### src/rtl/cgra_cfg_pkg.sv
// Shared types and constants for the CGRA configuration loader and its benches.
// The parity-protected load is enabled by defining CGRA_CFG_PARITY_EN.
package cgra_cfg_pkg;

    localparam int CTRL_W = 8;
    localparam int NIB_W  = 4;

    typedef enum logic [2:0] {
        ST_IDLE,
        ST_LOAD_HI,
        ST_LOAD_LO,
        ST_LOAD_PAR,
        ST_COMMIT
    } cfg_state_t;

    // Field layout of one PE control word.
    localparam int ALU_OP_LSB   = 0;
    localparam int ALU_OP_MSB   = 1;
    localparam int SEL_OP_1_LSB = 2;
    localparam int SEL_OP_1_MSB = 4;
    localparam int SEL_OP_0_LSB = 5;
    localparam int SEL_OP_0_MSB = 7;

    localparam logic [1:0] ALU_OR  = 2'd0;
    localparam logic [1:0] ALU_AND = 2'd1;
    localparam logic [1:0] ALU_XOR = 2'd2;
    localparam logic [1:0] ALU_SHL = 2'd3;

endpackage

### src/rtl/cfg_word_assembler.sv
// Merges one pin nibble into the high or low half of a PE control word and,
// when CGRA_CFG_PARITY_EN is defined, checks a parity nibble against that word.
module cfg_word_assembler #(
    parameter int NIB_W = cgra_cfg_pkg::NIB_W
) (
    input  logic [2*NIB_W-1:0] cur_word_i,
    input  logic [NIB_W-1:0]   nib_i,
    input  logic               load_lo_i,
`ifdef CGRA_CFG_PARITY_EN
    output logic               par_ok_o,
`endif
    output logic [2*NIB_W-1:0] word_o
);

    always_comb begin
        // NOTE: assigning the full default first means every path drives
        // word_o, so no latch can be inferred from the partial updates below.
        word_o = cur_word_i;
        if (load_lo_i) begin
            word_o[NIB_W-1:0] = nib_i;
        end else begin
            word_o[2*NIB_W-1:NIB_W] = nib_i;
        end
    end

`ifdef CGRA_CFG_PARITY_EN
    // Only bit 0 of the parity nibble carries information.
    assign par_ok_o = (nib_i[0] == ^cur_word_i);
`endif

endmodule

### src/rtl/cgra_config_loader.sv
// Nibble-stream configuration loader with a shadow buffer and atomic commit
// to the PE control bus. Define CGRA_CFG_PARITY_EN for per-word parity.
module cgra_config_loader #(
    parameter int NUM_PE = 4,
    parameter int CTRL_W = cgra_cfg_pkg::CTRL_W,
    parameter int NIB_W  = cgra_cfg_pkg::NIB_W
) (
    input  logic                     clock,
    input  logic                     reset,
    input  logic                     cfg_start,
    input  logic                     cfg_valid,
    input  logic [NIB_W-1:0]         cfg_data,
    output logic                     cfg_ready,
    input  logic                     run_req,
    output logic                     pe_en,
    output logic [NUM_PE*CTRL_W-1:0] ctrl_out,
    output logic                     busy,
    output logic                     cfg_done,
    output logic                     cfg_error
);

    import cgra_cfg_pkg::cfg_state_t;
    import cgra_cfg_pkg::ST_IDLE;
    import cgra_cfg_pkg::ST_LOAD_HI;
    import cgra_cfg_pkg::ST_LOAD_LO;
    import cgra_cfg_pkg::ST_LOAD_PAR;
    import cgra_cfg_pkg::ST_COMMIT;

    localparam int               IDX_W    = (NUM_PE > 1) ? $clog2(NUM_PE) : 1;
    localparam logic [IDX_W-1:0] LAST_IDX = IDX_W'(NUM_PE - 1);

    cfg_state_t               state_q;
    logic [IDX_W-1:0]         pe_idx_q;
    logic [CTRL_W-1:0]        shadow_q [NUM_PE];
    logic [NUM_PE*CTRL_W-1:0] ctrl_out_q;
    logic                     cfg_done_q;
    logic [CTRL_W-1:0]        shadow_d;

`ifdef CGRA_CFG_PARITY_EN
    logic cfg_error_q;
    logic par_ok;
`endif

    cfg_word_assembler #(
        .NIB_W (NIB_W)
    ) u_word_assembler (
        .cur_word_i (shadow_q[pe_idx_q]),
        .nib_i      (cfg_data),
        .load_lo_i  (state_q == ST_LOAD_LO),
`ifdef CGRA_CFG_PARITY_EN
        .par_ok_o   (par_ok),
`endif
        .word_o     (shadow_d)
    );

    always_ff @(posedge clock or posedge reset) begin
        if (reset) begin
            state_q    <= ST_IDLE;
            pe_idx_q   <= '0;
            ctrl_out_q <= '0;
            cfg_done_q <= 1'b0;
            // NOTE: the shadow buffer must read as zero after reset, so it is
            // built from resettable flops rather than an unreset memory.
            for (int i = 0; i < NUM_PE; i++) begin
                shadow_q[i] <= '0;
            end
`ifdef CGRA_CFG_PARITY_EN
            cfg_error_q <= 1'b0;
`endif
        end else begin
            // NOTE: non-blocking assignments keep every register reading the
            // pre-edge values, independent of statement order.
            case (state_q)
                ST_IDLE: begin
                    if (cfg_start) begin
                        state_q  <= ST_LOAD_HI;
                        pe_idx_q <= '0;
`ifdef CGRA_CFG_PARITY_EN
                        cfg_error_q <= 1'b0;
`endif
                    end
                end
                ST_LOAD_HI: begin
                    if (cfg_valid) begin
                        shadow_q[pe_idx_q] <= shadow_d;
                        state_q            <= ST_LOAD_LO;
                    end
                end
                ST_LOAD_LO: begin
                    if (cfg_valid) begin
                        shadow_q[pe_idx_q] <= shadow_d;
`ifdef CGRA_CFG_PARITY_EN
                        state_q <= ST_LOAD_PAR;
`else
                        if (pe_idx_q == LAST_IDX) begin
                            state_q <= ST_COMMIT;
                        end else begin
                            pe_idx_q <= pe_idx_q + 1'b1;
                            state_q  <= ST_LOAD_HI;
                        end
`endif
                    end
                end
`ifdef CGRA_CFG_PARITY_EN
                ST_LOAD_PAR: begin
                    if (cfg_valid) begin
                        if (!par_ok) begin
                            // Abandon the load; the committed words stay live.
                            state_q     <= ST_IDLE;
                            cfg_error_q <= 1'b1;
                        end else if (pe_idx_q == LAST_IDX) begin
                            state_q <= ST_COMMIT;
                        end else begin
                            pe_idx_q <= pe_idx_q + 1'b1;
                            state_q  <= ST_LOAD_HI;
                        end
                    end
                end
`endif
                ST_COMMIT: begin
                    for (int i = 0; i < NUM_PE; i++) begin
                        ctrl_out_q[i*CTRL_W +: CTRL_W] <= shadow_q[i];
                    end
                    cfg_done_q <= 1'b1;
                    state_q    <= ST_IDLE;
                end
                default: state_q <= ST_IDLE;
            endcase
        end
    end

    assign cfg_ready = (state_q == ST_LOAD_HI) || (state_q == ST_LOAD_LO) ||
                       (state_q == ST_LOAD_PAR);
    assign busy      = (state_q != ST_IDLE);
    assign ctrl_out  = ctrl_out_q;
    assign cfg_done  = cfg_done_q;
    // The array is held off for the single cycle in which ctrl_out swaps.
    assign pe_en     = run_req && cfg_done_q && (state_q != ST_COMMIT);

`ifdef CGRA_CFG_PARITY_EN
    assign cfg_error = cfg_error_q;
`else
    assign cfg_error = 1'b0;
`endif

endmodule
### config.mk
export PLATFORM = asap7
export DESIGN_NAME = cgra_config_loader
export DESIGN_NICKNAME = d
export VERILOG_FILES = /design/src/rtl/cgra_cfg_pkg.sv /design/src/rtl/cfg_word_assembler.sv /design/src/rtl/cgra_config_loader.sv
export SDC_FILE = /design/constraint.sdc
export NUM_CORES = 1
export LEC_CHECK = 0
export BUFFER_PORTS_ARGS = -buffer_cell BUFx2_ASAP7_75t_R
export CORE_ASPECT_RATIO = 1.5
export CORE_UTILIZATION = 45
export CORNER = TC
export CTS_BUF_LIST = BUFx8_ASAP7_75t_R
export DETAILED_ROUTE_END_ITERATION = 16
export HOLD_SLACK_MARGIN = 12.0
export PLACE_DENSITY_LB_ADDON = 0.15
export SLEW_MARGIN = 10
export SYNTH_ARGS = -nofsm -noshare
export SYNTH_HDL_FRONTEND = slang
export SYNTH_HIERARCHICAL = 1
export SYNTH_MINIMUM_KEEP_SIZE = 0
export SYNTH_SLANG_ARGS = --single-unit
export TNS_END_PERCENT = 30
### constraint.sdc
# times in ps, capacitances in fF
create_clock -name clock -period 360 [get_ports clock]
set_clock_uncertainty 15 [all_clocks]
set_input_delay 54 -clock clock [delete_from_list [all_inputs] [get_ports clock]]
set_output_delay 54 -clock clock [all_outputs]
set_load 1 [all_outputs]
### asap7_excerpts/config.mk
# Some lines of asap7/config.mk
# A value set with ?= is a default, which the design's own settings replace.
export DONT_USE_CELLS          = *x1p*_ASAP7* *xp*_ASAP7*
export DONT_USE_CELLS          += SDF* ICG*
export IO_PLACER_H             ?= M4
export IO_PLACER_V             ?= M5
export MIN_ROUTING_LAYER       ?= M2
export MIN_CLK_ROUTING_LAYER   ?= M4
export MAX_ROUTING_LAYER       ?= M7
### asap7_excerpts/tech.lef
# Some lines of asap7/lef/asap7_tech_1x_201209.lef
LAYER M1
  TYPE ROUTING ;
  DIRECTION VERTICAL ;
  PITCH 0.036 ;
  WIDTH 0.018 ;
END M1
LAYER M2
  TYPE ROUTING ;
  DIRECTION HORIZONTAL ;
  WIDTH 0.018 ;
  PITCH 0.045 0.036 ;
END M2
LAYER M3
  TYPE ROUTING ;
  DIRECTION VERTICAL ;
  PITCH 0.036 ;
  WIDTH 0.018 ;
END M3
LAYER M4
  TYPE ROUTING ;
  DIRECTION HORIZONTAL ;
  PITCH 0.048 ;
  WIDTH 0.024 ;
END M4
LAYER M5
  TYPE ROUTING ;
  DIRECTION VERTICAL ;
  PITCH 0.048 ;
  WIDTH 0.024 ;
END M5
LAYER M6
  TYPE ROUTING ;
  DIRECTION HORIZONTAL ;
  PITCH 0.064 ;
  WIDTH 0.032 ;
END M6
LAYER M7
  TYPE ROUTING ;
  DIRECTION VERTICAL ;
  PITCH 0.064 ;
  WIDTH 0.032 ;
  TYPE ROUTING ;
  DIRECTION VERTICAL ;
END M7
# Some lines of asap7/lef/asap7sc7p5t_28_R_1x_220121a.lef
SITE asap7sc7p5t
  CLASS CORE ;
  SIZE 0.054 BY 0.270 ;
END asap7sc7p5t
### asap7_excerpts/setRC.tcl
# Some lines of asap7/setRC.tcl
# kohm/um and fF/um, for estimates until the routed wires are extracted.
set_layer_rc -layer M2 -resistance 4.62311E-02 -capacitance 1.84542E-01
set_layer_rc -layer M3 -resistance 3.63251E-02 -capacitance 1.53955E-01
set_layer_rc -layer M4 -resistance 2.03083E-02 -capacitance 1.89434E-01
set_layer_rc -layer M5 -resistance 1.93005E-02 -capacitance 1.71593E-01
set_layer_rc -layer M6 -resistance 1.18619E-02 -capacitance 1.76146E-01
set_layer_rc -layer M7 -resistance 1.25311E-02 -capacitance 1.47030E-01
set_wire_rc -signal -resistance 3.23151E-02 -capacitance 1.73323E-01
set_wire_rc -clock -resistance 5.13971E-02 -capacitance 1.44549E-01
### asap7_excerpts/cells.lib
/* An excerpt, not the whole library; the values are those that the flow read. It holds, for a
   selection of cell families, the type with the most instances after synthesis of the first run. It
   also covers part of the worst setup path after layout of the first run. Delay tables are given
   for some arcs of that path. The other tables are samples, cut to their first index points. Units
   and nominal conditions, the same in each file, are given once. Other cells, attributes and tables
   are omitted. */
/* asap7/lib/NLDM/asap7sc7p5t_AO_RVT_TT_nldm_211120.lib.gz */
library (asap7sc7p5t_AO_RVT_TT_nldm_211120) {
  delay_model : table_lookup;
  capacitive_load_unit (1,ff);
  leakage_power_unit : "1pW";
  time_unit : "1ps";
  voltage_unit : "1V";
  nom_temperature : 25;
  nom_voltage : 0.7;
  operating_conditions (PVT_0P7V_25C) {
    process : 1;
    temperature : 25;
    voltage : 0.7;
  }
  cell (AO21x1_ASAP7_75t_R) {
    area : 0.08748;
    leakage_power () {
      value : 121.333;
    }
    pin (Y) {
      direction : output;
      function : "(A1 * A2) + (B)";
      max_capacitance : 46.08;
    }
    pin (A1) {
      direction : input;
      capacitance : 0.556025;
    }
    pin (A2) {
      direction : input;
      capacitance : 0.57002;
    }
    pin (B) {
      direction : input;
      capacitance : 0.570737;
    }
  }
}
/* asap7/lib/NLDM/asap7sc7p5t_INVBUF_RVT_TT_nldm_220122.lib.gz */
library (asap7sc7p5t_INVBUF_RVT_TT_nldm_211120) {
  lu_table_template (delay_template_7x7_x1) {
    variable_1 : input_net_transition;
    variable_2 : total_output_net_capacitance;
  }
  cell (BUFx2_ASAP7_75t_R) {
    area : 0.0729;
    pin (Y) {
      direction : output;
      function : "A";
      max_capacitance : 92.16;
      timing () {
        related_pin : "A";
        timing_sense : positive_unate;
        timing_type : combinational;
        cell_rise (delay_template_7x7_x1) {
          index_1 ("5, 10, 20, 40, 80, 160, 320");
          index_2 ("1.44, 2.88, 5.76, 11.52, 23.04, 46.08, 92.16");
          values ( \
            "17.1391, 20.4947, 26.5415, 38.1179, 60.9729, 106.576, 197.685", \
            "18.9382, 22.2233, 28.3809, 39.8884, 62.7182, 108.327, 199.436", \
            "22.2077, 25.515, 31.5351, 43.0399, 65.9169, 111.526, 202.637", \
            "27.6291, 31.04, 37.1229, 48.6769, 71.4952, 117.088, 208.215", \
            "34.9755, 38.488, 44.615, 56.2311, 79.1033, 124.755, 215.846", \
            "44.65, 48.4698, 54.6971, 66.3408, 89.2373, 135.164, 226.117", \
            "56.8816, 61.3067, 67.9985, 79.7046, 102.412, 148.057, 239.265" \
          );
        }
      }
    }
    pin (A) {
      direction : input;
      capacitance : 0.534279;
    }
  }
  cell (INVx1_ASAP7_75t_R) {
    area : 0.04374;
    leakage_power () {
      value : 51.1588;
    }
    pin (Y) {
      direction : output;
      function : "!A";
      max_capacitance : 46.08;
    }
    pin (A) {
      direction : input;
      capacitance : 0.619928;
    }
  }
}
/* asap7/lib/NLDM/asap7sc7p5t_OA_RVT_TT_nldm_211120.lib.gz */
library (asap7sc7p5t_OA_RVT_TT_nldm_211120) {
  lu_table_template (delay_template_7x7_x1) {
    variable_1 : input_net_transition;
    variable_2 : total_output_net_capacitance;
  }
  cell (OA211x2_ASAP7_75t_R) {
    area : 0.11664;
    pin (Y) {
      direction : output;
      function : "(A1 * B * C) + (A2 * B * C)";
      max_capacitance : 92.16;
      timing () {
        related_pin : "A2";
        timing_sense : positive_unate;
        timing_type : combinational;
        cell_rise (delay_template_7x7_x1) {
          index_1 ("5, 10, 20, 40, 80, 160, 320");
          index_2 ("1.44, 2.88, 5.76, 11.52, 23.04, 46.08, 92.16");
          values ( \
            "25.6202, 29.7488, 36.6536, 48.8495, 71.9812, 117.597, 208.579", \
            "26.9436, 31.0814, 37.9788, 50.1807, 73.312, 118.939, 209.918", \
            "29.9906, 34.1595, 41.0495, 53.2659, 76.3967, 122.02, 213", \
            "35.6082, 39.7212, 46.6285, 58.8418, 81.9002, 127.527, 218.516", \
            "43.3734, 47.622, 54.6366, 67.0652, 90.2958, 135.911, 226.918", \
            "53.8112, 58.2052, 65.3006, 77.6609, 101.165, 146.851, 237.911", \
            "66.3498, 71.3217, 78.7288, 91.3359, 114.407, 160.049, 251.19" \
          );
        }
      }
    }
    pin (A1) {
      direction : input;
      capacitance : 0.488092;
    }
    pin (A2) {
      direction : input;
      capacitance : 0.516908;
    }
    pin (B) {
      direction : input;
      capacitance : 0.393812;
    }
    pin (C) {
      direction : input;
      capacitance : 0.404454;
    }
  }
  cell (OA21x2_ASAP7_75t_R) {
    area : 0.10206;
    leakage_power () {
      value : 177.822;
    }
    pin (Y) {
      direction : output;
      function : "(A1 * B) + (A2 * B)";
      max_capacitance : 92.16;
    }
    pin (A1) {
      direction : input;
      capacitance : 0.554684;
    }
    pin (A2) {
      direction : input;
      capacitance : 0.584891;
    }
    pin (B) {
      direction : input;
      capacitance : 0.572654;
    }
  }
}
/* asap7/lib/NLDM/asap7sc7p5t_SEQ_RVT_TT_nldm_220123.lib */
library (asap7sc7p5t_SEQ_RVT_TT_nldm_220123) {
  power_lut_template (passive_power_template_7x1) {
    variable_1 : input_transition_time;
  }
  cell (DFFASRHQNx1_ASAP7_75t_R) {
    area : 0.37908;
    leakage_power () {
      value : 288.555;
    }
    pin (QN) {
      direction : output;
      function : "IQN";
      max_capacitance : 46.08;
    }
    pin (CLK) {
      direction : input;
      capacitance : 0.462899;
      internal_power () {
        when : "(!D * !RESETN * !SETN * !QN)";
        rise_power (passive_power_template_7x1) {
          index_1 ("5, 10, 20");
          values ( \
            "0.267014, 0.264108, 0.259228" \
          );
        }
      }
    }
    pin (D) {
      direction : input;
      capacitance : 0.561679;
    }
    pin (RESETN) {
      direction : input;
      capacitance : 0.73979;
    }
    pin (SETN) {
      direction : input;
      capacitance : 1.07945;
    }
    ff (IQN,IQNN) {
      clear : "!SETN";
      clocked_on : "CLK";
      next_state : "!D";
      preset : "!RESETN";
    }
  }
}
/* asap7/lib/NLDM/asap7sc7p5t_SIMPLE_RVT_TT_nldm_211120.lib.gz */
library (asap7sc7p5t_SIMPLE_RVT_TT_nldm_211120) {
  lu_table_template (delay_template_7x7_x1) {
    variable_1 : input_net_transition;
    variable_2 : total_output_net_capacitance;
  }
  cell (NAND2x1_ASAP7_75t_R) {
    area : 0.08748;
    pin (Y) {
      direction : output;
      function : "(!A) + (!B)";
      max_capacitance : 46.08;
      timing () {
        related_pin : "A";
        timing_sense : negative_unate;
        timing_type : combinational;
        cell_rise (delay_template_7x7_x1) {
          index_1 ("5, 10, 20, 40, 80, 160, 320");
          index_2 ("0.72, 1.44, 2.88, 5.76, 11.52, 23.04, 46.08");
          values ( \
            "10.3771, 13.3413, 19.1228, 30.5845, 53.379, 98.8811, 189.833", \
            "12.0925, 15.154, 20.9162, 32.3863, 55.2153, 100.62, 191.583", \
            "15.7507, 18.7545, 24.5881, 36.0576, 58.8838, 104.254, 195.214", \
            "21.3315, 25.3203, 32.1452, 43.7216, 66.2966, 111.945, 202.613", \
            "29.1912, 34.8475, 43.9521, 58.3469, 81.6269, 126.7, 217.199", \
            "40.4332, 48.1528, 60.5689, 80.4883, 110.823, 157.212, 247.532", \
            "57.4361, 67.6185, 84.5849, 111.54, 153.242, 214.379, 309.309" \
          );
        }
      }
    }
    pin (A) {
      direction : input;
      capacitance : 0.990183;
    }
    pin (B) {
      direction : input;
      capacitance : 0.990331;
    }
  }
  cell (OR3x1_ASAP7_75t_R) {
    area : 0.08748;
    leakage_power () {
      value : 98.7865;
    }
    pin (Y) {
      direction : output;
      function : "(A) + (B) + (C)";
      max_capacitance : 46.08;
    }
    pin (A) {
      direction : input;
      capacitance : 0.591509;
    }
    pin (B) {
      direction : input;
      capacitance : 0.553062;
    }
    pin (C) {
      direction : input;
      capacitance : 0.553348;
    }
  }
}
---- Word-level counts from Yosys, hierarchy flattened ----
Index checks and enable logic that the tools add are counted.
storage, ports and cells
  bits in registers ....................... 70
  latch bits .............................. 0
  memory bits (writable) .................. 0
  ROM bits ................................ 0
  output and inout port bits .............. 37
  memories ................................ 0
operators by class
  add/sub/neg operators ................... 1
  multiply operators ...................... 0
  div/mod/pow operators ................... 0
  $lt $le $gt $ge ......................... 2
  equality and inequality tests ........... 10
  shift-type cells ........................ 0
  mux-type cells .......................... 17
  bitwise gates (word level) .............. 1
  reduce and logical (&&, ||, !) cells .... 12
operator list
  cell                 number
  $bwmux 32            1
  $mux 8               3
  $bmux 8 s2           1
  $demux 8 s2          1
  $mux 3               4
  $pmux 3 s3           1
  $mux 4               2
  $ne 2x2->1 const B   4
  $eq 3x2->1 const B   2
  $mux 2               3
  $pmux 2 s2           1
  $reduce_and 4->1     1
  $eq 3x1->1 const B   1
  $eq 3x3->1 const B   1
  $ge 3x3->1 const B   1
  $logic_and 1x1->1    3
  $logic_not 3->1      1
  $lt 3x1->1 const B   1
  $ne 3x3->1 const B   1
  $not 2->3            1
  $reduce_and 3->1     1
  $reduce_bool 3->1    1
  $add 2x1->2 const B  1
  $eq 2x2->1 const B   1
  other kinds (4)      5

---- Logic depth before layout (Yosys ltp) ----
Gate-level depths: netlist of the first run.
  depth after elaboration ................. 6
  mapped depth ............................ 9
  depth with buffers taken out ............ 7

---- Hierarchy ----
The synthesis of the first run kept the hierarchy.
modules (own cells, without submodules)
  module              times used  cells an instance  area each (um2)
  cgra_config_loader  1           375                52.080
  cfg_word_assembler  1           17                 1.575

---- Least setup slack after synthesis of the first run ----
Ideal clock, no wire load.
  path kind ............................... reg-to-reg
  start point ............................. register pe_idx_q[1]
  end point ............................... register shadow_q[14] (netlist bit)
  setup time .............................. 8.5 ps
  arrival time ............................ 290.5 ps
  required time ........................... 336.5 ps
  slack ................................... 45.9 ps
  cell stages (with the launch flop) ...... 9
  buffers on the path ..................... 1
  cell sequence ........................... DFFASRHQNx1 -> INVx1 -> BUFx2 -> OA211x2 -> AO21x1 -> AND2x2 -> AO21x2 -> OR5x1 -> OA21x2
between the ends
  word-level cells in the longest chain between the ends .. 6
  elaborated cells between the ends (all ways) .. 11
  classes of those cells .................. order compare: 2; mux: 7; bitwise: 1; reduce/logical: 1
RTL lines
  element                                    line                                                source
  start: declaration                         cgra_config_loader.sv:33                            logic [IDX_W-1:0] pe_idx_q;
  start signal: assignment                   cgra_config_loader.sv:98                            pe_idx_q <= pe_idx_q + 1'b1;
  $not 2->3 (not written as such)            cgra_config_loader.sv:47                            .cur_word_i (shadow_q[pe_idx_q]),
  $bmux 8 s2                                 cgra_config_loader.sv:47
  $mux 8 (not written as such) (2 in a row)  cgra_config_loader.sv:47
  $mux 4                                     cfg_word_assembler.sv:19                            if (load_lo_i) begin
  net shadow_d[6]                            cgra_config_loader.sv:37                            logic [CTRL_W-1:0] shadow_d;
  $bwmux 32                                  cgra_config_loader.sv:85, cgra_config_loader.sv:91
  end signal: indexed assignment             cgra_config_loader.sv:85                            shadow_q[pe_idx_q] <= shadow_d;
  end signal: indexed assignment             cgra_config_loader.sv:91                            shadow_q[pe_idx_q] <= shadow_d;
  end: declaration                           cgra_config_loader.sv:34                            logic [CTRL_W-1:0] shadow_q [NUM_PE];
The timed path passes the listed nets, and every way through them passes these cells. The select of a mux whose other input is x is not followed.
A chain may end at the register's enable or synchronous reset.

---- Worst setup path in the final report of the first run ----
  start point ............................. register state_q[1]
  end point ............................... output pe_en
between the ends
  word-level cells in the longest chain between the ends .. 2
RTL lines
  element                   line                       source
  start: declaration        cgra_config_loader.sv:32   cfg_state_t state_q;
  start signal: assignment  cgra_config_loader.sv:58   state_q <= ST_IDLE;
  start signal: assignment  cgra_config_loader.sv:76   state_q <= ST_LOAD_HI;
  start signal: assignment  cgra_config_loader.sv:86   state_q <= ST_LOAD_LO;
  $ne 3x3->1                cgra_config_loader.sv:138  assign pe_en = run_req && cfg_done_q && (state_q != ST_COMMIT);
  $logic_and 1x1->1         cgra_config_loader.sv:138
  end: declaration          cgra_config_loader.sv:15   output logic pe_en,
No other way between the ends.

---- The excerpt's cells in the synthesized netlist of the first run ----
cells by type
  cell                           number  area of all instances (um2)
  INVx1                          73      3.193
  DFFASRHQNx1                    70      26.536
  OA21x2                         65      6.634
  OR3x1                          33      2.887
  AO21x1                         25      2.187
  BUFx2                          25      1.822
  NAND2x1                        11      0.962
  OA211x2                        9       1.050
  types not in the excerpt (18)  81      8.384
  total                          392     53.654

---- Cell delays on the worst setup path of the routed design of the first run ----
Loads are pin plus wire capacitance. Wire resistance can move a delay away from a plain table lookup.
start of the path
  path kind ............................... reg-to-output
  clock arrival at the launching flip-flop .. 52.5 ps
arcs
  cell         pins       edges         input wire delay (ps)  input transition (ps)  output load (fF)  arc delay (ps)
  DFFASRHQNx1  CLK -> QN  rise -> fall  0.0                    15.4                   1.56              62.3
  BUFx3        A -> Y     fall -> fall  0.2                    28.6                   8.35              33.2
  NAND2x1      A -> Y     fall -> rise  0.5                    24.9                   2.40              24.4
  BUFx3        A -> Y     rise -> rise  0.1                    32.0                   12.16             36.9
  OA211x2      A2 -> Y    rise -> rise  2.5                    43.7                   0.62              34.0
  BUFx2        A -> Y     rise -> rise  0.0                    11.7                   1.14              18.8
at the end point
  arrival time ............................ 265.7 ps
  required time ........................... 291.0 ps
  slack ................................... 25.3 ps

==> flow_summary.yaml, run 1 <==
cts:
  clk_latency_ps: 53
  cts-root-buf: "BUFx8"
  cts_setup_buffers: 0
  cts_sinks: 70
  path_clk_slew_ps: 15
  cts_tree: "done"
  post_cts_resize_count: 0
  cts_buffers: 9
  cts_buffer_depth: 2
  h-tree-depth: 3
  cts_hold_buf: 0
finish:
  area_growth_syn_to_layout_pct: 19.2
  n_fill_cell: 663
  fin_nets: 509
  finish.utilization_pct: 54.6
  diodes: 0
  drive_gt1_share_pct: 33.9
synth:
  yosys_register_bits: 70
  yosysSeqAreaShare_pct: 49.5
  yosysWarnings: 33
  synth.distinct_cells: 26
  syn-cell-area_um2: 53.7
  synth_cells: 392
  synth.avg_cell_area_um2: 0.137
floorplanning:
  die_w_um: 10.9
  die_y_um: 15.4
  core_um2: 117
  dieArea_um2: 168
  initial_core_util_pct: 45.8
  io_pins: 46
  core.rowCount: 49
detailed_routing:
  ant_nets: 0
  drt-total-wl_mm: 1.20
  wl_m4_um: 75
  drtIter0Drc: 131
  viasPerCell: 6.56
  drc: 0
  wl_m3_um: 648
  m2Wirelength_um: 440
  drt-pass1-iter-count: 4
  detail_route.wl_per_cell_um: 1.99
  vias: 3949
global_route:
  grt_max_degree: 47
  grt_pass1_wl_mm: 1.89
  grt_pass1_vias: 3660
  track_usage_pct: 9.04
  grt_overflow: 0
placement:
  port_buffers: 44
  gp_congestion: 0.576
  place_ws_ps: 44.0
  dp.final_hpwl_um: 852
power:
  p_leak_nw: 46.5
  p_switching_uw: 431
  pwr-share-comb_pct: 50.7
  vdd_ir_drop_max_uv: 4420
  p_clk_share_pct: 17.4
  powerDensity_nw_per_um2: 17100
  p_sw_share_pct: 39.3
  internal_power_uw: 666
  p_seq_share_pct: 31.8
setup_path:
  arrival_ps: 266
  critical_path_class: "reg -> out"
  critPathRequiredTime_ps: 291
  startpoint_type: "register"
  crit_fanout: 18
  critPathCaptureType: "output pin"
  rrSetupSlack_ps: 37
sta:
  fin_ws_ps: 25.3
  hold_violations: 0
  setup_violations: 0
  relSlewSlack_pct: 54.4
  clock.fmax_ghz: 2.99
  rsz0062_at_grt: "false"
  min_period_ps: 335
  post-route-period-util_pct: 93.0
  hold_slack_ps: 16.3
  finalMaxSlewViolations: 0
  timing.setup.tns_ps: 0
  tightest_slew_ps: 146
worst_hold_path:
  hold_class: "in -> async"
job:
  max-cap-violations: 0
status:
  outcome: "finished clean"
-- worst paths after layout --
path	start	end	cells after the start
max	state_q[1]	pe_en	5
min	reset	ctrl_out[11]	2
max reg2reg	pe_idx_q[1]	shadow_q[22]	7
min reg2reg	ctrl_out[25]	ctrl_out[25]	2
max in group asynchronous	reset	shadow_q[0]	3
min in group clock	cfg_data[1]	shadow_q[29]	3
-- cells by family (layout without fill, tap and decap cells) --
kind of cell | after synthesis | count (layout) | share of synthesized area, %
and+or+nand+nor | 105 | 105 | 18.9
DFF | 70 | 70 | 49.5
other | 2 | 71 | 0.163
AOI/OAI and AO/OA | 108 | 108 | 20.1
xor gates and xnor gates | 2 | 2 | 0.652
buffers and inverters | 105 | 148 | 10.7
-- power by group through the flow --
stage | sequential (mW) | combinational (mW) | clock (mW)
global placement | 0.356 | 0.538 | 0
finish | 0.349 | 0.556 | 0.191
global route | 0.353 | 0.579 | 0.199
CTS | 0.353 | 0.541 | 0.193
floorplan | 0.348 | 0.468 | 0
detailed placement | 0.357 | 0.539 | 0
-- critical path: stages (launching register included) --
cell and delay [ps]:
DFFASRHQNx1 62, BUFx3 33, NAND2x1 24, BUFx3 37, OA211x2 34, BUFx2 19
-- layout make-up --
type / count / area (µm²) / area share, %
multi-input cells: 215 / 21.3 / 33.3
clock buffers: 11 / 1.92 / 3.01
repair buffers: 59 / 4.69 / 7.34
inverters: 74 / 3.27 / 5.11
flip-flops and latches: 70 / 26.5 / 41.5
tie cells: 71 / 3.11 / 4.86
well taps: 98 / 2.86 / 4.47
clock inverters: 4 / 0.262 / 0.410
-- cell usage after synthesis (all sizes together) --
| library cell | number | area, µm² |
|---|---|---|
| OR5 | 16 | 1.87 |
| TIELO | 1 | 0.0437 |
| OR3 | 33 | 2.89 |
| AND4 | 3 | 0.306 |
| OR2 | 3 | 0.262 |
| AO32 | 1 | 0.117 |
| NOR2 | 11 | 0.962 |
| XNOR2 | 1 | 0.175 |
| TIEHI | 1 | 0.0437 |
| AND5 | 5 | 0.758 |
| OA21 | 65 | 6.63 |
| AO21 | 33 | 3.00 |
| INV | 74 | 3.25 |
| BUF | 31 | 2.46 |
| AND3 | 4 | 0.350 |
| XOR2 | 1 | 0.175 |
| OA211 | 9 | 1.05 |
| NAND2 | 11 | 0.962 |
| DFFASRHQN | 70 | 26.5 |
| AND2 | 9 | 0.787 |
| OR4 | 10 | 1.02 |
-- state kept, by name (all words and copies together) (netlist names) --
name	count
shadow_q	32
cfg_done	1
pe_idx_q	2
ctrl_out	32
state_q	3
-- metal layers --
| layer | part of all wire, % | global-route usage (%) | vias to the layer above |
|---|---|---|---|
| M7 | 0 | 0 | - |
| M4 | 6.3 | 1.99 | 34 |
| M3 | 54 | 19.8 | 219 |
| M2 | 37 | 19.4 | 2239 |
| M1 | - | - | 1457 |
| M5 | 2.8 | 2.66 | 0 |
| M6 | 0 | 0 | 0 |
-- cells in the final DEF (no fill, tap or decap) --
cell,Yosys,final
XNOR2x1,1,1
BUFx8,0,11
OR5x1,16,16
OR3x1,33,33
BUFx2,25,44
OA211x2,9,9
BUFx3,4,12
OR2x2,3,3
AO32x1,1,1
AND5x1,4,4
AND3x1,4,4
AND2x2,9,9
DFFASRHQNx1,70,70
OR4x1,10,10
NOR2x1,11,11
AND5x2,1,1
AO21x1,25,25
NAND2x1,11,11
INVx3,0,2
BUFx6f,2,3
INVx1,73,72
AO21x2,8,8
XOR2x1,1,1
AND4x1,3,3
TIEHIx1,1,70
INVx2,1,4
TIELOx1,1,1
OA21x2,65,65
-- through the flow --
stage,cell area (µm²),power [mW],std cells
after floorplan,56.7,0.816,461
after global placement,61.5,0.894,584
after detailed placement,61.5,0.896,584
after CTS,63.7,1.09,599
after global routing,64.0,1.13,602
final,64.0,1.10,602
Note: power is estimated with default switching activity, not from simulation.
==> run 2: changes to the inputs <==
--- a/config.mk
+++ b/config.mk
@@ -7,7 +7,7 @@
 export LEC_CHECK = 0
 export BUFFER_PORTS_ARGS = -buffer_cell BUFx2_ASAP7_75t_R
 export CORE_ASPECT_RATIO = 1.5
-export CORE_UTILIZATION = 45
+export CORE_UTILIZATION = 59
 export CORNER = TC
 export CTS_BUF_LIST = BUFx8_ASAP7_75t_R
 export DETAILED_ROUTE_END_ITERATION = 16
==> constraint.sdc (replaced) <==
# times in ps, capacitances in fF
create_clock -name clock -period 320 [get_ports clock]
set_clock_uncertainty 15 [all_clocks]
set_input_delay 48 -clock clock [delete_from_list [all_inputs] [get_ports clock]]
set_output_delay 48 -clock clock [all_outputs]
set_load 1 [all_outputs]
==> run 2 against run 1 <==
Effect of this change: critical path depth up 3; final area unchanged; core utilization up 18 points; non-clock buffer count up 4; first-iteration DRC count down 18%; die area down 20%; routed wire length down 6.2%.
==> flow_summary.yaml, run 2 (same netlist as run 1, synthesis figures left out) <==
job:
  max-cap-violations: 0
finish:
  layout_common_cells: "74 x INVx1, 70 x DFFASRHQNx1, 70 x TIEHIx1, 65 x OA21x2, 45 x BUFx2"
  fin_cells: 591
  area_growth_syn_to_layout_pct: 19.2
  fin_nets: 513
  diodes: 0
  drive_gt1_share_pct: 34.1
  layout_commonest_cell: "INVx1"
sta:
  timing.setup.tns_ps: 0
  tightest_slew_ps: 151
  post-route-period-util_pct: 95.8
  finalMaxSlewViolations: 0
  relSlewSlack_pct: 52.8
  setup_violations: 0
  clock.fmax_ghz: 3.26
  min_period_ps: 307
  rsz0062_at_grt: "false"
  hold_violations: 0
placement:
  port_buffers: 44
  placedCellCount: 576
  gp_congestion: 0.548
  dp.final_hpwl_um: 801
cts:
  cts_buffer_depth: 2
  cts_sinks: 70
  cts_setup_buffers: 0
  h-tree-depth: 3
  path_clk_slew_ps: 15
  cts_tree: "done"
  clk_latency_ps: 53
  cts_buffers: 9
  cts-root-buf: "BUFx8"
detailed_routing:
  m2Wirelength_um: 366
  wl_m4_um: 116
  wl_m3_um: 599
  drt-total-wl_mm: 1.13
  drtIter0Drc: 107
  vias: 4009
  drt-pass1-iter-count: 3
  drc: 0
  ant_nets: 0
  viasPerCell: 6.78
  detail_route.wl_per_cell_um: 1.90
power:
  power_mw: 1.24
  powerDensity_nw_per_um2: 19400
  p_leak_nw: 47.4
  vdd_ir_drop_max_uv: 5300
floorplanning:
  core.rowCount: 42
  die_y_um: 13.7
  die_w_um: 9.79
  dieArea_um2: 134
  core_um2: 87.6
  io_pins: 46
  initial_core_util_pct: 61.3
setup_path:
  worstPathCellList: "BUFx6f > NAND2x1 > OA211x2 > AO21x1 > AND2x2 > AO21x2 > OR5x1 > OA21x2"
  critPathCaptureType: "register"
  critPathRequiredTime_ps: 351
  crit_buf_inv: 1
  r2r_start: "pe_idx_q[0]"
  critPathMaxStageDelay_ps: 66
  critPathLaunch: "pe_idx_q[0]"
  startpoint_type: "register"
  crit_fanout: 27
  arrival_ps: 338
  cp_slowest_cell: "DFFASRHQNx1"
  critical_path_class: "reg -> reg"
  crit_family: "compound AO/OA/AOI/OAI gates"
global_route:
  grt_overflow: 0
  track_usage_pct: 10.5
  grt_pass1_vias: 3591
  grt_max_degree: 48
  grt_pass1_wl_mm: 1.77
worst_hold_path:
  hold_class: "in -> async"
status:
  outcome: "finished clean"
run 2: changes by cell type in the layout (fill, tap and decap cells not counted), sizes merged:
cell and change:
INV -1, BUF +4
run 2: timing repair:
action	in CTS	in global routing
gates resized for setup	0	1
endpoints found under the hold margin	23	0
hold buffers	1	0
setup endpoints to repair	0	1
run 2: tightest hold or removal path, delay by kind of cell:
kind                   cells  cell delay [ps]
buffers and inverters      3               73
run 2: path summary, 6_finish.rpt:
path / endpoint / slack, ps / cells past startpoint
max: shadow_q[15] / 13 / 8
min: ctrl_out[11] / 18 / 3
max reg2reg: shadow_q[15] / 13 / 8
min reg2reg: ctrl_out[27] / 57 / 2
max in group asynchronous: shadow_q[0] / 179 / 4
min in group clock: state_q[0] / 33 / 3
run 2: layout make-up:
type	count	area (µm²)
Sequential cell	70	26.5
Inverter	74	3.27
Timing Repair Buffer	63	5.15
Clock inverter	3	0.160
Tie cell	71	3.11
Multi-Input combinational cell	215	21.4
Tap cell	84	2.45
Clock buffer	11	1.92
Fill cell	471	23.6
run 2: power by group:
| group | switching (mW) | internal [mW] |
|---|---|---|
| Clock | 0.0881 | 0.118 |
| Sequential | 0.0452 | 0.351 |
| Combinational | 0.351 | 0.288 |
run 2: metal layers:
layer,global-route usage [%],vias to the layer above,part of all wire [%]
M7,0,-,0
M6,0,0,0
M5,3.79,0,3.8
M4,2.72,49,10
M3,22.8,296,53
M2,21.9,2198,33
M1,-,1466,-
run 2: through the flow:
step,hold slack (ps),util (%),setup WS [ps],cell area (µm²)
finish,18.1,73.0,13.3,64.0
detailed placement,57.0,70.5,19.9,61.7
global route,20.9,73.0,7.77,64.0
global placement,57.0,70.5,18.2,61.7
floorplan,57.5,-,5.95,56.7
CTS,19.7,73.0,2.20,63.9
==> run 3: changes to the inputs <==
--- a/config.mk
+++ b/config.mk
@@ -6,6 +6,7 @@
 export NUM_CORES = 1
 export LEC_CHECK = 0
 export BUFFER_PORTS_ARGS = -buffer_cell BUFx2_ASAP7_75t_R
+export CAP_MARGIN = 20
 export CORE_ASPECT_RATIO = 1.5
 export CORE_UTILIZATION = 59
 export CORNER = TC
==> constraint.sdc (replaced) <==
# times in ps, capacitances in fF
create_clock -name clock -period 340 [get_ports clock]
set_clock_uncertainty 15 [all_clocks]
set_input_delay 51 -clock clock [delete_from_list [all_inputs] [get_ports clock]]
set_output_delay 51 -clock clock [all_outputs]
set_load 1 [all_outputs]
==> run 3 against run 2 <==
Effect of this change: flip-flop and latch count did not move; routed wire length fell by 1.3%; global-route usage barely moved; final area fell by 0.93%; non-clock buffer count fell by 7; combinational power fell by 9.5%; register-to-register slack improved by 15 ps; hold slack got worse by 4.6 ps; critical path depth fell by 5; via count rose by 0.27%; sequential power fell by 5%; largest power group unchanged.
==> flow_summary.yaml, run 3 (same netlist as run 1, synthesis figures left out) <==
status:
  outcome: "finished clean"
sta:
  timing.setup.tns_ps: 0
  rsz0062_at_grt: "false"
  hold_violations: 0
  min_period_ps: 329
  relSlewSlack_pct: 52.4
  clock.fmax_ghz: 3.04
  setup_violations: 0
  tightest_slew_ps: 152
  fin_ws_ps: 11.4
  post-route-period-util_pct: 96.6
  finalMaxSlewViolations: 0
floorplanning:
  die_w_um: 9.79
  core_um2: 87.6
  initial_core_util_pct: 61.3
  dieArea_um2: 134
  die_y_um: 13.7
  io_pins: 46
  core.rowCount: 42
power:
  p_seq_share_pct: 32.5
  powerDensity_nw_per_um2: 18300
  p_sw_share_pct: 39.5
  power_mw: 1.16
  vdd_ir_drop_max_uv: 5590
  p_clk_share_pct: 17.5
  p_switching_uw: 457
  internal_power_uw: 700
  p_leak_nw: 46.4
  pwr-share-comb_pct: 50.0
finish:
  fin_nets: 506
  diodes: 0
  layout_commonest_cell: "INVx1"
  layout_common_cells: "73 x INVx1, 70 x DFFASRHQNx1, 70 x TIEHIx1, 65 x OA21x2, 44 x BUFx2"
  area_growth_syn_to_layout_pct: 18.1
  fin_cells: 585
  finish.utilization_pct: 72.4
  drive_gt1_share_pct: 33.5
detailed_routing:
  drc: 0
  drtIter0Drc: 152
  viasPerCell: 6.87
  drt-pass1-iter-count: 3
  wl_m3_um: 592
  top_layer: "M5"
  detail_route.wl_per_cell_um: 1.90
  m2Wirelength_um: 350
  ant_nets: 0
  wl_m4_um: 134
  drt-total-wl_mm: 1.11
  vias: 4020
cts:
  cts_sinks: 70
  path_clk_slew_ps: 15
  cts_buffers: 9
  cts-root-buf: "BUFx8"
  cts_setup_buffers: 0
  cts_buffer_depth: 2
  cts_tree: "done"
  h-tree-depth: 3
  cts_hold_buf: 0
  clk_latency_ps: 53
global_route:
  grt_pass1_vias: 3616
  track_usage_pct: 10.5
  grt_max_degree: 71
  grt_overflow: 0
  grt_pass1_wl_mm: 1.77
placement:
  dp.final_hpwl_um: 784
  port_buffers: 44
  place_ws_ps: 35.4
  gp_congestion: 0.567
  placedCellCount: 570
setup_path:
  critPathCaptureType: "output pin"
  critPathRequiredTime_ps: 274
  arrival_ps: 263
  critical_path_class: "reg -> out"
  startpoint_type: "register"
  crit_fanout: 11
worst_hold_path:
  hold_class: "in -> async"
job:
  max-cap-violations: 0
==> run 3: what timing repair did <==
action                                  in CTS  in global routing
endpoints found under the hold margin        0                  0
resized for setup                            1                  0
endpoints found under the setup margin       1                  0
==> run 3: layer usage <==
layer,vias up,GRT usage [%]
M4,46,3.11
M1,1453,-
M6,0,0
M5,0,3.15
M7,-,0
M3,328,23.1
M2,2193,22.0
==> run 3: area by class of cell <==
cell class,count,area [µm²]
sequential,70,26.5
fill,482,24.2
multi-input combinational,215,21.4
timing repair buffer,56,4.43
inverter,74,3.27
tie,71,3.11
tap,84,2.45
clock buffer,11,1.92
clock inverter,4,0.277
==> run 3: path summary, 6_finish.rpt <==
path | start | end | slack, ps | cells after the start
worst max register to register | state_q[0] | shadow_q[23] | 28 | 3
worst min-delay path | reset | ctrl_out[12] | 13 | 3
max in group asynchronous | reset | shadow_q[0] | 255 | 3
worst max-delay path | state_q[0] | pe_en | 11 | 3
min in group clock | cfg_start | state_q[0] | 36 | 3
worst min register to register | ctrl_out[8] | ctrl_out[8] | 57 | 2
==> run 3: power by group through the flow <==
stage	combinational, mW	clock, mW	sequential, mW
floorplan	0.496	0	0.369
global placement	0.565	0	0.379
detailed placement	0.567	0	0.380
CTS	0.571	0.202	0.376
global route	0.600	0.209	0.381
finish	0.578	0.202	0.377
==> run 3: critical path, stage by stage, from the launching register on <==
cell and delay, ps:
DFFASRHQNx1 98, NAND2x2 52, OA211x2 38, BUFx2 19
==> run 3: through the flow <==
step | instance area [µm²] | hold WS (ps)
after floorplan | 56.7 | 57.5
after global placement | 61.1 | 57.0
after detailed placement | 61.1 | 57.0
after CTS | 63.4 | 18.1
after global routing | 63.4 | 17.8
final | 63.4 | 13.5
